$ cat src/rtl/uart_pkg.sv
// Shared UART types and default frame constants.
// Used by the TX path (uart_fifo_tx) and its UART-level siblings.
package uart_pkg;

    typedef enum logic [2:0] {
        IDLE,
        START,
        DATA,
        PARITY,
        STOP
    } tx_state_t;

    localparam int UART_DATA_WIDTH = 8;
    localparam int UART_OVERSAMPLE = 16;
    localparam int UART_SB_TICK    = 16;

    function automatic int max_int(input int a, input int b);
        return (a > b) ? a : b;
    endfunction

    // Keeps counters at least 1 bit wide for degenerate parameters.
    function automatic int clog2_min1(input int v);
        return (v < 2) ? 1 : $clog2(v);
    endfunction

endpackage

$ cat src/rtl/uart_fifo_tx.sv
// UART transmitter draining the TX FIFO read side onto the serial pad.
// Optional even-parity bit is compiled in with `define UART_TX_PARITY_EN.
module uart_fifo_tx
    import uart_pkg::*;
#(
    parameter int DATA_WIDTH = UART_DATA_WIDTH,
    parameter int OVERSAMPLE = UART_OVERSAMPLE,
    parameter int SB_TICK    = UART_SB_TICK
) (
    input  logic                  clk,
    input  logic                  reset,
    input  logic                  s_tick,
    input  logic                  fifo_empty,
    input  logic [DATA_WIDTH-1:0] fifo_rd_data,
    output logic                  fifo_rd,
    output logic                  tx,
    output logic                  tx_busy,
    output logic                  tx_done_tick
);

    localparam int TW = clog2_min1(max_int(OVERSAMPLE, SB_TICK));
    localparam int BW = clog2_min1(DATA_WIDTH);
    localparam logic [TW-1:0] OS_LAST  = TW'(OVERSAMPLE - 1);
    localparam logic [TW-1:0] SB_LAST  = TW'(SB_TICK - 1);
    localparam logic [BW-1:0] BIT_LAST = BW'(DATA_WIDTH - 1);

    tx_state_t             state_q, state_d;
    logic [TW-1:0]         tick_q, tick_d;
    logic [BW-1:0]         bit_q, bit_d;
    logic [DATA_WIDTH-1:0] sr_q, sr_d;
    logic                  tx_q, tx_d;
    logic                  done_q, done_d;
`ifdef UART_TX_PARITY_EN
    logic                  par_q, par_d;
`endif

    always_comb begin
        state_d = state_q;
        tick_d  = tick_q;
        bit_d   = bit_q;
        sr_d    = sr_q;
        done_d  = 1'b0;
        fifo_rd = 1'b0;
`ifdef UART_TX_PARITY_EN
        par_d   = par_q;
`endif
        unique case (state_q)
            IDLE: begin
                if (!fifo_empty) begin
                    fifo_rd = 1'b1;
                    sr_d    = fifo_rd_data;
                    tick_d  = '0;
                    bit_d   = '0;
`ifdef UART_TX_PARITY_EN
                    par_d   = ^fifo_rd_data;
`endif
                    state_d = START;
                end
            end
            START: begin
                if (s_tick) begin
                    if (tick_q == OS_LAST) begin
                        tick_d  = '0;
                        state_d = DATA;
                    end else begin
                        tick_d = tick_q + 1'b1;
                    end
                end
            end
            DATA: begin
                if (s_tick) begin
                    if (tick_q == OS_LAST) begin
                        tick_d = '0;
                        sr_d   = sr_q >> 1;
                        bit_d  = bit_q + 1'b1;
                        if (bit_q == BIT_LAST) begin
`ifdef UART_TX_PARITY_EN
                            state_d = PARITY;
`else
                            state_d = STOP;
`endif
                        end
                    end else begin
                        tick_d = tick_q + 1'b1;
                    end
                end
            end
`ifdef UART_TX_PARITY_EN
            PARITY: begin
                if (s_tick) begin
                    if (tick_q == OS_LAST) begin
                        tick_d  = '0;
                        state_d = STOP;
                    end else begin
                        tick_d = tick_q + 1'b1;
                    end
                end
            end
`endif
            STOP: begin
                if (s_tick) begin
                    if (tick_q == SB_LAST) begin
                        tick_d  = '0;
                        done_d  = 1'b1;
                        state_d = IDLE;
                    end else begin
                        tick_d = tick_q + 1'b1;
                    end
                end
            end
            default: state_d = IDLE;
        endcase

        // Line level follows the state being entered, so tx is registered.
        unique case (state_d)
            START:   tx_d = 1'b0;
            DATA:    tx_d = sr_d[0];
`ifdef UART_TX_PARITY_EN
            PARITY:  tx_d = par_d;
`endif
            default: tx_d = 1'b1;
        endcase

        if (reset) fifo_rd = 1'b0;
    end

    always_ff @(posedge clk) begin
        if (reset) begin
            state_q <= IDLE;
            tick_q  <= '0;
            bit_q   <= '0;
            sr_q    <= '0;
            tx_q    <= 1'b1;
            done_q  <= 1'b0;
`ifdef UART_TX_PARITY_EN
            par_q   <= 1'b0;
`endif
        end else begin
            state_q <= state_d;
            tick_q  <= tick_d;
            bit_q   <= bit_d;
            sr_q    <= sr_d;
            tx_q    <= tx_d;
            done_q  <= done_d;
`ifdef UART_TX_PARITY_EN
            par_q   <= par_d;
`endif
        end
    end

    assign tx           = tx_q;
    assign tx_busy      = (state_q != IDLE);
    assign tx_done_tick = done_q;

endmodule

$ cat config.mk
export PLATFORM = ihp-sg13g2
export DESIGN_NAME = uart_fifo_tx
export DESIGN_NICKNAME = d
export VERILOG_FILES = /design/src/rtl/uart_pkg.sv /design/src/rtl/uart_fifo_tx.sv
export SDC_FILE = /design/constraint.sdc
export NUM_CORES = 1
export LEC_CHECK = 0
export BUFFER_PORTS_ARGS = -buffer_cell sg13g2_buf_2
export CAP_MARGIN = 5
export CORE_AREA = 18 18 81 84
export DETAILED_ROUTE_END_ITERATION = 6
export DIE_AREA = 0 0 99 102
export PLACE_DENSITY = 0.7
export SLEW_MARGIN = 25
export SYNTH_ARGS = -nofsm -noshare
export SYNTH_HDL_FRONTEND = slang
export SYNTH_SLANG_ARGS = --single-unit
$ cat constraint.sdc
create_clock -name clk -period 1.82 [get_ports clk]
set_input_delay 0.273 -clock clk [delete_from_list [all_inputs] [get_ports clk]]
set_output_delay 0.273 -clock clk [all_outputs]
set_load 0.1 [all_outputs]
==> results.sh, run 1 <==
export IMPL_dr_pass1_iters=4
export IMPL_fin_nets=159
export IMPL_tap_cells=0
export IMPL_slew_viol_final=0
export IMPL_netlist_instances=106
export IMPL_tns_ps=0
export IMPL_synth_seq_area_share_pct=52.6
export IMPL_synthToLayoutAreaGrowth_pct=14.9
export IMPL_grt_max_degree=9
export IMPL_wirelength_um=3050
export IMPL_cts_tree="done"
export IMPL_synth_ff_type="dfrbpq_1"
export IMPL_required_ps=1550
export IMPL_vias_per_cell=5.92
export IMPL_period_share_pct=82.3
export IMPL_fillers=244
export IMPL_hpwl_um=2380
export IMPL_cts_hold_buf=0
export IMPL_route_detailed_drc=0
export IMPL_synth_cell_area_um2=1860
export IMPL_core_um2=4010
export IMPL_synth_warnings=1
export IMPL_port_buffers=15
export IMPL_num_rows=17
export IMPL_post_cts_setup_buffers=0
export IMPL_setup_viol=0
export IMPL_layout_common_cells="20 x dfrbpq_1, 20 x tiehi, 20 x buf_2"
export IMPL_crit_type="flip-flop to primary output"
export IMPL_peakVddDrop_mv=2.99
export IMPL_min_path_type="input pin to flip-flop"
export IMPL_cts_resized=0
export IMPL_initial_core_util_pct=46.5
export IMPL_finalHoldViolations=0
export IMPL_drtIter0Drc=132
export IMPL_multi_input_area_um2=780
export IMPL_cts_root_buf="buf_2"
export IMPL_status="completed"
export IMPL_die_area_um2=10100
export IMPL_p_per_area_nw_per_um2=389
export IMPL_fin_skew_ps=8.88
export IMPL_cts_path_max_buffers=2
export IMPL_max_cap_violations=0
export IMPL_avgSynthCellArea_um2=17.6
export IMPL_start_kind="flip-flop"
export IMPL_die_height_um=102
export IMPL_h_tree_depth=2
export IMPL_grt_ovfl_total=0
export IMPL_clk_pin_slew_ps=60
export IMPL_seqCellArea_um2=980
export IMPL_post_drt_wl_per_cell_um=21.1
export IMPL_drive_above_1_share_pct=17.2
export IMPL_gp_congestion=0.489
export IMPL_rsz0062_at_grt="false"
export IMPL_grt_first_pass_wirelength_um=5130
export IMPL_clk_latency_ps=200
export IMPL_placed_cells=140
export IMPL_die_w_um=99
export IMPL_p_leak_nw=121
export IMPL_cts_sinks=20
export IMPL_drtAntennaViolNets=0
export IMPL_diodes=0
export IMPL_cts_buffers_inserted=5
export IMPL_antenna_found_initial=0
export IMPL_fin_cells=145
export IMPL_grt_pass1_vias=835
export IMPL_io_pins=16
export IMPL_arrival_ps=1220
export IMPL_vias=858
export IMPL_yosysUniqueCellTypes=28
export IMPL_period_needed_ps=1500
export IMPL_fmaxAchievable_mhz=668
export IMPL_worst_slew_pin_slew_ps=254
export IMPL_drv_fanout=0
export IMPL_crit_path_end_kind="primary output"
export IMPL_max_slew_margin_pct=89.9
export IMPL_ys_seq_elements=20
export IMPL_track_usage_pct=4.69
export IMPL_crit_fanout=8
## metrics by stage
step	area (µm²)	hold slack (ps)	worst slack, ps	power [mW]	utilization [%]
after floorplan	2000	277	180	0.680	-
after global placement	2100	291	576	0.694	52.3
after detailed placement	2100	295	560	0.695	52.3
after CTS	2140	262	323	0.837	53.4
after global routing	2140	260	232	0.860	53.4
final	2140	261	322	0.833	53.4
## kinds of logic (layout without fill, tap and decap cells)
group	count (synthesis)	after routing	share of synthesized area, %
and+or+nand+nor	47	47	23.8
AOI/OAI and AO/OA	23	23	12.3
DFF	20	20	52.6
buffers and inverters	8	28	5.16
xor gates and xnor gates	5	5	3.90
muxes	2	2	1.95
other	1	20	0.390
## power by group
| part | internal (mW) | total [mW] | switching [mW] |
|---|---|---|---|
| logic | 0.0246 | 0.0730 | 0.0484 |
| registers | 0.607 | 0.614 | 0.00700 |
| clock network | 0.0547 | 0.146 | 0.0913 |
| total | 0.686 | 0.833 | 0.147 |
## sequential cells by signal, indices dropped and copies added, names as in the netlist
register,count
sr_q,8
bit_q,3
tx_done_tick,1
tick_q,4
state_q,3
tx,1
## worst paths after layout
| path | startpoint | end | slack (ps) | cells past startpoint |
|---|---|---|---|---|
| hold / removal | reset | bit_q[2] | 260 | 2 |
| setup / recovery | state_q[0] | fifo_rd | 320 | 4 |
| hold reg to reg | sr_q[2] | sr_q[2] | 310 | 2 |
| setup reg to reg | state_q[2] | bit_q[0] | 550 | 6 |
## layer usage
| metal | track usage [%] | share of wire (%) | wire (µm) | vias to the layer above |
|---|---|---|---|---|
| Metal2 | 12.9 | 56 | 1720 | 376 |
| Metal5 | 0 | 0.033 | 1 | - |
| Metal1 | - | - | - | 447 |
| Metal3 | 6.50 | 40 | 1220 | 33 |
| Metal4 | 0.0470 | 3.7 | 114 | 2 |
## critical path: stages, from the launching register on
cell	delay, ps
dfrbpq_1	270
nor3_2	190
nor2b_2	210
nor2b_1	130
buf_2	230
## layout make-up
class / instances / area share, %
clock buffers: 5 / 2.12
inverters: 2 / 0.508
multi-input cells: 77 / 36.4
flip-flops and latches: 20 / 45.8
tie cells: 20 / 6.78
repair buffers: 21 / 8.39
## synthesized netlist by cell type (3+ instances only)
| library cell | number | share of area (%) |
|---|---|---|
| dfrbpq_1 | 20 | 53 |
| nand3_1 | 4 | 1.9 |
| nand2_1 | 10 | 3.9 |
| nor3_1 | 5 | 2.4 |
| nand2b_1 | 3 | 1.5 |
| nor2b_1 | 3 | 1.5 |
| a22oi_1 | 8 | 4.7 |
| xor2_1 | 5 | 3.9 |
| nor2_1 | 9 | 3.5 |
| a21oi_1 | 13 | 6.3 |
Power figures use the tool's default switching activity.
==> run 2, diff against run 1 <==
PLACE_DENSITY = 0.73   (was 0.7)
clock period = 1.2 ns   (was 1.82 ns; I/O delays follow)
==> run 2 against run 1 <==
Global-route usage about the same. Count of clock-buffer cells in the layout up 3. Final cell count up 12%. Critical path depth unchanged. Clock power up 75%. Clock skew up 1.7 ps. Wire length up 1.2%. Sequential power up 51%. Critical endpoint unchanged. Largest power group unchanged.
==> results.sh, run 2 (synthesized netlist as in run 1, its figures left out) <==
export IMPL_die_height_um=102
export IMPL_tap_cells=0
export IMPL_rsz0062_at_grt="true"
export IMPL_die_area_um2=10100
export IMPL_post_drt_wl_per_cell_um=19.0
export IMPL_cts_buffers_inserted=5
export IMPL_setup_worst_path_start="state_q[1]"
export IMPL_antenna_found_initial=0
export IMPL_fmaxAchievable_mhz=872
export IMPL_start_kind="flip-flop"
export IMPL_setup_viol=0
export IMPL_period_needed_ps=1150
export IMPL_hold_start="reset"
export IMPL_vias_per_cell=5.35
export IMPL_grt_pass1_vias=834
export IMPL_crit_fanout=4
export IMPL_die_w_um=99
export IMPL_fillers=232
export IMPL_max_cap_violations=0
export IMPL_num_rows=17
export IMPL_vias=872
export IMPL_drive_above_1_share_pct=19.6
export IMPL_core_um2=4010
export IMPL_synthToLayoutAreaGrowth_pct=24.6
export IMPL_drtAntennaViolNets=0
export IMPL_required_ps=1020
export IMPL_period_share_pct=95.6
export IMPL_arrival_ps=970
export IMPL_p_per_area_nw_per_um2=566
export IMPL_layout_common_cells="22 x buf_2, 21 x buf_1, 20 x tiehi"
export IMPL_cts_hold_buf=0
export IMPL_placedInstanceArea_um2=2160
export IMPL_drv_fanout=0
export IMPL_final_common_cell="buf_2"
export IMPL_port_buffers=15
export IMPL_track_usage_pct=4.65
export IMPL_top_register="sr_q"
export IMPL_fin_total_pwr_mw=1.31
export IMPL_clk_pin_slew_ps=60
export IMPL_grt_first_pass_wirelength_um=4890
export IMPL_final_area_um2=2320
export IMPL_min_path_type="input pin to flip-flop"
export IMPL_hpwl_um=2310
export IMPL_cts_root_buf="buf_2"
export IMPL_top_regs="sr_q x8, tick_q x4"
export IMPL_crit_path_end_kind="primary output"
export IMPL_worst_slew_pin_slew_ps=214
export IMPL_diodes=0
export IMPL_wirelength_um=3090
export IMPL_cts_path_max_buffers=2
export IMPL_peakVddDrop_mv=4.12
export IMPL_initial_core_util_pct=46.5
export IMPL_max_slew_margin_pct=91.5
export IMPL_grt_max_degree=9
export IMPL_gp_congestion=0.475
export IMPL_clk_latency_ps=200
export IMPL_cts_tree="done"
export IMPL_dr_pass1_iters=4
export IMPL_p_leak_nw=112
export IMPL_r2r_start="state_q[1]"
export IMPL_fin_nets=174
export IMPL_io_pins=16
export IMPL_slew_viol_final=0
export IMPL_largest_reg_flops=8
export IMPL_drtIter0Drc=45
export IMPL_crit_type="flip-flop to primary output"
export IMPL_grt_ovfl_total=0
export IMPL_route_detailed_drc=0
export IMPL_fin_skew_ps=10.6
export IMPL_h_tree_depth=2
export IMPL_cts_sinks=20
export IMPL_finalHoldViolations=0
export IMPL_status="completed"
## run 2: cell count changes in the layout (fill, tap and decap cells not counted), moves of 2 or more
cell and change:
dfrbpq_2 +3, buf_2 +2, buf_1 +15, dfrbpq_1 -3
## run 2: final timing paths
path | end | slack, ps | depth (start not counted)
setup reg to reg | sr_q[4] | 80 | 7
hold / removal | sr_q[0] | 140 | 2
setup / recovery | fifo_rd | 50 | 4
hold reg to reg | state_q[2] | 290 | 1
## run 2: report_power, final
part           total (mW)  internal, mW  switching, mW
registers           0.930         0.921        0.00921
clock network       0.256         0.111          0.145
logic               0.128        0.0495         0.0784
## run 2: metrics by stage
stage | setup TNS, ps | instances | hold WS, ps | setup slack [ps] | util (%)
finish | 0 | 163 | 143 | 53.3 | 57.9
global route | -19.4 | 163 | 122 | -19.4 | 57.9
CTS | 0 | 152 | 136 | 6.03 | 55.8
detailed placement | 0 | 143 | 296 | 46.0 | 53.9
global placement | 0 | 143 | 294 | 86.5 | 53.9
floorplan | 0 | 125 | 247 | 2.30 | -
## run 2: cell type report
class                   count  area, µm²  share of cell area, %
flip-flops and latches     20        985                   42.4
multi-input cells          77        784                   33.8
clock buffers               8       67.1                   2.89
repair buffers             36        330                   14.2
inverters                   2       10.9                  0.469
tie cells                  20        145                   6.25
## run 2: per-layer routing
layer / GRT usage [%] / routed length (µm) / up-vias
Metal1: - / - / 480
Metal2: 11.8 / 1720 / 379
Metal3: 7.25 / 1310 / 13
Metal4: 0 / 52 / 0
Metal5: 0 / 0 / -
## run 2: what timing repair did
item                                    in CTS  in global routing
setup buffers                                1                 11
gates resized for setup                      2                  0
endpoints found under the setup margin       1                 14
pin swaps                                    0                  2
## run 2: critical path: stages (launching register included)
cell      delay [ps]
dfrbpq_2         210
nor3_2           140
nor2b_2          160
nor2b_2          160
buf_16           110
==> run 3, diff against run 2 <==
CORE_AREA = default   (was 18 18 81 84)
CORE_MARGIN = 18   (was default)
CORE_UTILIZATION = 30   (was default)
DIE_AREA = default   (was 0 0 99 102)
PLACE_DENSITY = default   (was 0.73)
==> run 3 against run 2 <==
Flip-flop and latch count is the same. Worst setup slack improved by 18 ps. Count of clock-buffer cells in the layout unchanged. Sequential share of layout area grew 0.44 points. Wire length rose by 2.9%. Worst hold slack better by 34 ps. Register-to-register slack barely moved. Clock skew down 6.9 ps. Die area rose by 31%. Critical path type unchanged. Critical endpoint unchanged. Highest routed layer unchanged.
==> results.sh, run 3 (synthesized netlist as in run 1, its figures left out) <==
export IMPL_status="completed"
export IMPL_cpLargestDelayFamily="simple AND/OR/NAND/NOR gates"
export IMPL_crit_fanout=7
export IMPL_p_leak_nw=231
export IMPL_seq_power_share_pct=66.9
export IMPL_clk_latency_ps=190
export IMPL_layout_common_cells="20 x tiehi, 17 x dfrbpq_1, 17 x buf_2"
export IMPL_track_usage_pct=3.60
export IMPL_grt_max_degree=9
export IMPL_setup_viol=0
export IMPL_gp_congestion=0.487
export IMPL_top_regs="sr_q x8, tick_q x4"
export IMPL_cts_root_buf="buf_4"
export IMPL_crit_path_end_kind="primary output"
export IMPL_cts_sinks=20
export IMPL_crit_type="flip-flop to primary output"
export IMPL_drtIter0Drc=87
export IMPL_cts_path_max_buffers=2
export IMPL_slowest_delay_ps=210
export IMPL_cts_buffers_inserted=5
export IMPL_h_tree_depth=2
export IMPL_cts_tree="done"
export IMPL_final_common_cell="tiehi"
export IMPL_route_detailed_drc=0
export IMPL_fin_total_pwr_mw=1.40
export IMPL_die_height_um=115
export IMPL_finalHoldViolations=0
export IMPL_drtAntennaViolNets=0
export IMPL_period_share_pct=94.1
export IMPL_drv_fanout=0
export IMPL_min_path_type="input pin to flip-flop"
export IMPL_die_w_um=115
export IMPL_final_area_um2=2300
export IMPL_synthToLayoutAreaGrowth_pct=23.4
export IMPL_arrival_ps=950
export IMPL_io_pins=16
export IMPL_p_int_mw=1.15
export IMPL_diodes=0
export IMPL_worst_slew_pin_slew_ps=215
export IMPL_max_slew_margin_pct=91.4
export IMPL_largest_reg_flops=8
export IMPL_period_needed_ps=1130
export IMPL_start_kind="flip-flop"
export IMPL_vias=851
export IMPL_antenna_found_initial=0
export IMPL_fin_nets=167
export IMPL_tns_ps=0
export IMPL_crit_buf_inv=1
export IMPL_fillers=390
export IMPL_dr_pass1_iters=4
export IMPL_hpwl_um=2390
export IMPL_initial_core_util_pct=31.5
export IMPL_vias_per_cell=5.46
export IMPL_cp_common_cell="nor2b_2"
export IMPL_required_ps=1020
export IMPL_slowest_stage="dfrbpq_2"
export IMPL_switching_share_pct=17.3
export IMPL_peakVddDrop_mv=3.56
export IMPL_tap_cells=0
export IMPL_max_cap_violations=0
export IMPL_placedInstanceArea_um2=2150
export IMPL_grt_first_pass_wirelength_um=5050
export IMPL_post_drt_wl_per_cell_um=20.4
export IMPL_p_sw_mw=0.242
export IMPL_pre_cts_ws_ps=34.2
export IMPL_slew_viol_final=0
export IMPL_grt_ovfl_total=0
export IMPL_fin_ws_ps=71.3
export IMPL_top_register="sr_q"
export IMPL_num_rows=20
export IMPL_fmaxAchievable_mhz=886
export IMPL_wirelength_um=3180
export IMPL_power_frac_comb_pct=9.0
export IMPL_cts_hold_buf=0
export IMPL_grt_pass1_vias=845
export IMPL_die_area_um2=13200
export IMPL_drive_above_1_share_pct=20.5
export IMPL_fin_skew_ps=3.70
export IMPL_clock_power_share_pct=24.1
export IMPL_core_um2=5910
export IMPL_p_per_area_nw_per_um2=608
export IMPL_path_cells="nor3_2 -> nor2b_2 -> nor2b_2 -> buf_16"
export IMPL_port_buffers=15
export IMPL_clk_pin_slew_ps=40
run 3: changes by cell type in the layout (fill, tap and decap cells not counted):
cell / delta
buf_4: +5
buf_1: -7
buf_2: -5
run 3: final timing paths:
| kind | slack (ps) | start | end | depth (start not counted) |
|---|---|---|---|---|
| setup / recovery | 70 | state_q[1] | fifo_rd | 4 |
| hold / removal | 180 | reset | state_q[2] | 2 |
| setup reg to reg | 80 | state_q[2] | tx | 6 |
| hold reg to reg | 280 | state_q[0] | state_q[2] | 1 |
run 3: area by class of cell:
type	count	area, µm²	area share [%]
Sequential cell	20	985	42.9
Tie cell	20	145	6.31
Multi-Input combinational cell	77	784	34.1
Timing Repair Buffer	29	279	12.2
Clock buffer	8	94.3	4.10
Inverter	2	10.9	0.474
run 3: repair_timing:
item	CTS	global route
gates resized for setup	1	1
setup buffers	1	5
pin swaps	1	2
endpoints found under the setup margin	1	14
run 3: power by group through the flow:
stage | Sequential, mW | Combinational (mW) | Clock (mW)
after floorplan | 0.950 | 0.0863 | 0
after CTS | 0.936 | 0.120 | 0.350
after global routing | 0.934 | 0.138 | 0.380
after detailed placement | 0.946 | 0.118 | 0
after global placement | 0.946 | 0.116 | 0
final | 0.934 | 0.126 | 0.337
run 3: per-layer routing:
layer	wire, µm	track usage [%]
Metal2	1640	8.66
Metal3	1490	6.05
Metal4	46	0
Metal5	0	0
run 3: metrics by stage:
step                hold slack, ps  utilization, %  cells
floorplan                      247               -    125
global placement               294            36.4    142
detailed placement             294            36.4    142
CTS                            169            38.2    151
global route                   178            38.9    156
finish                         177            38.9    156
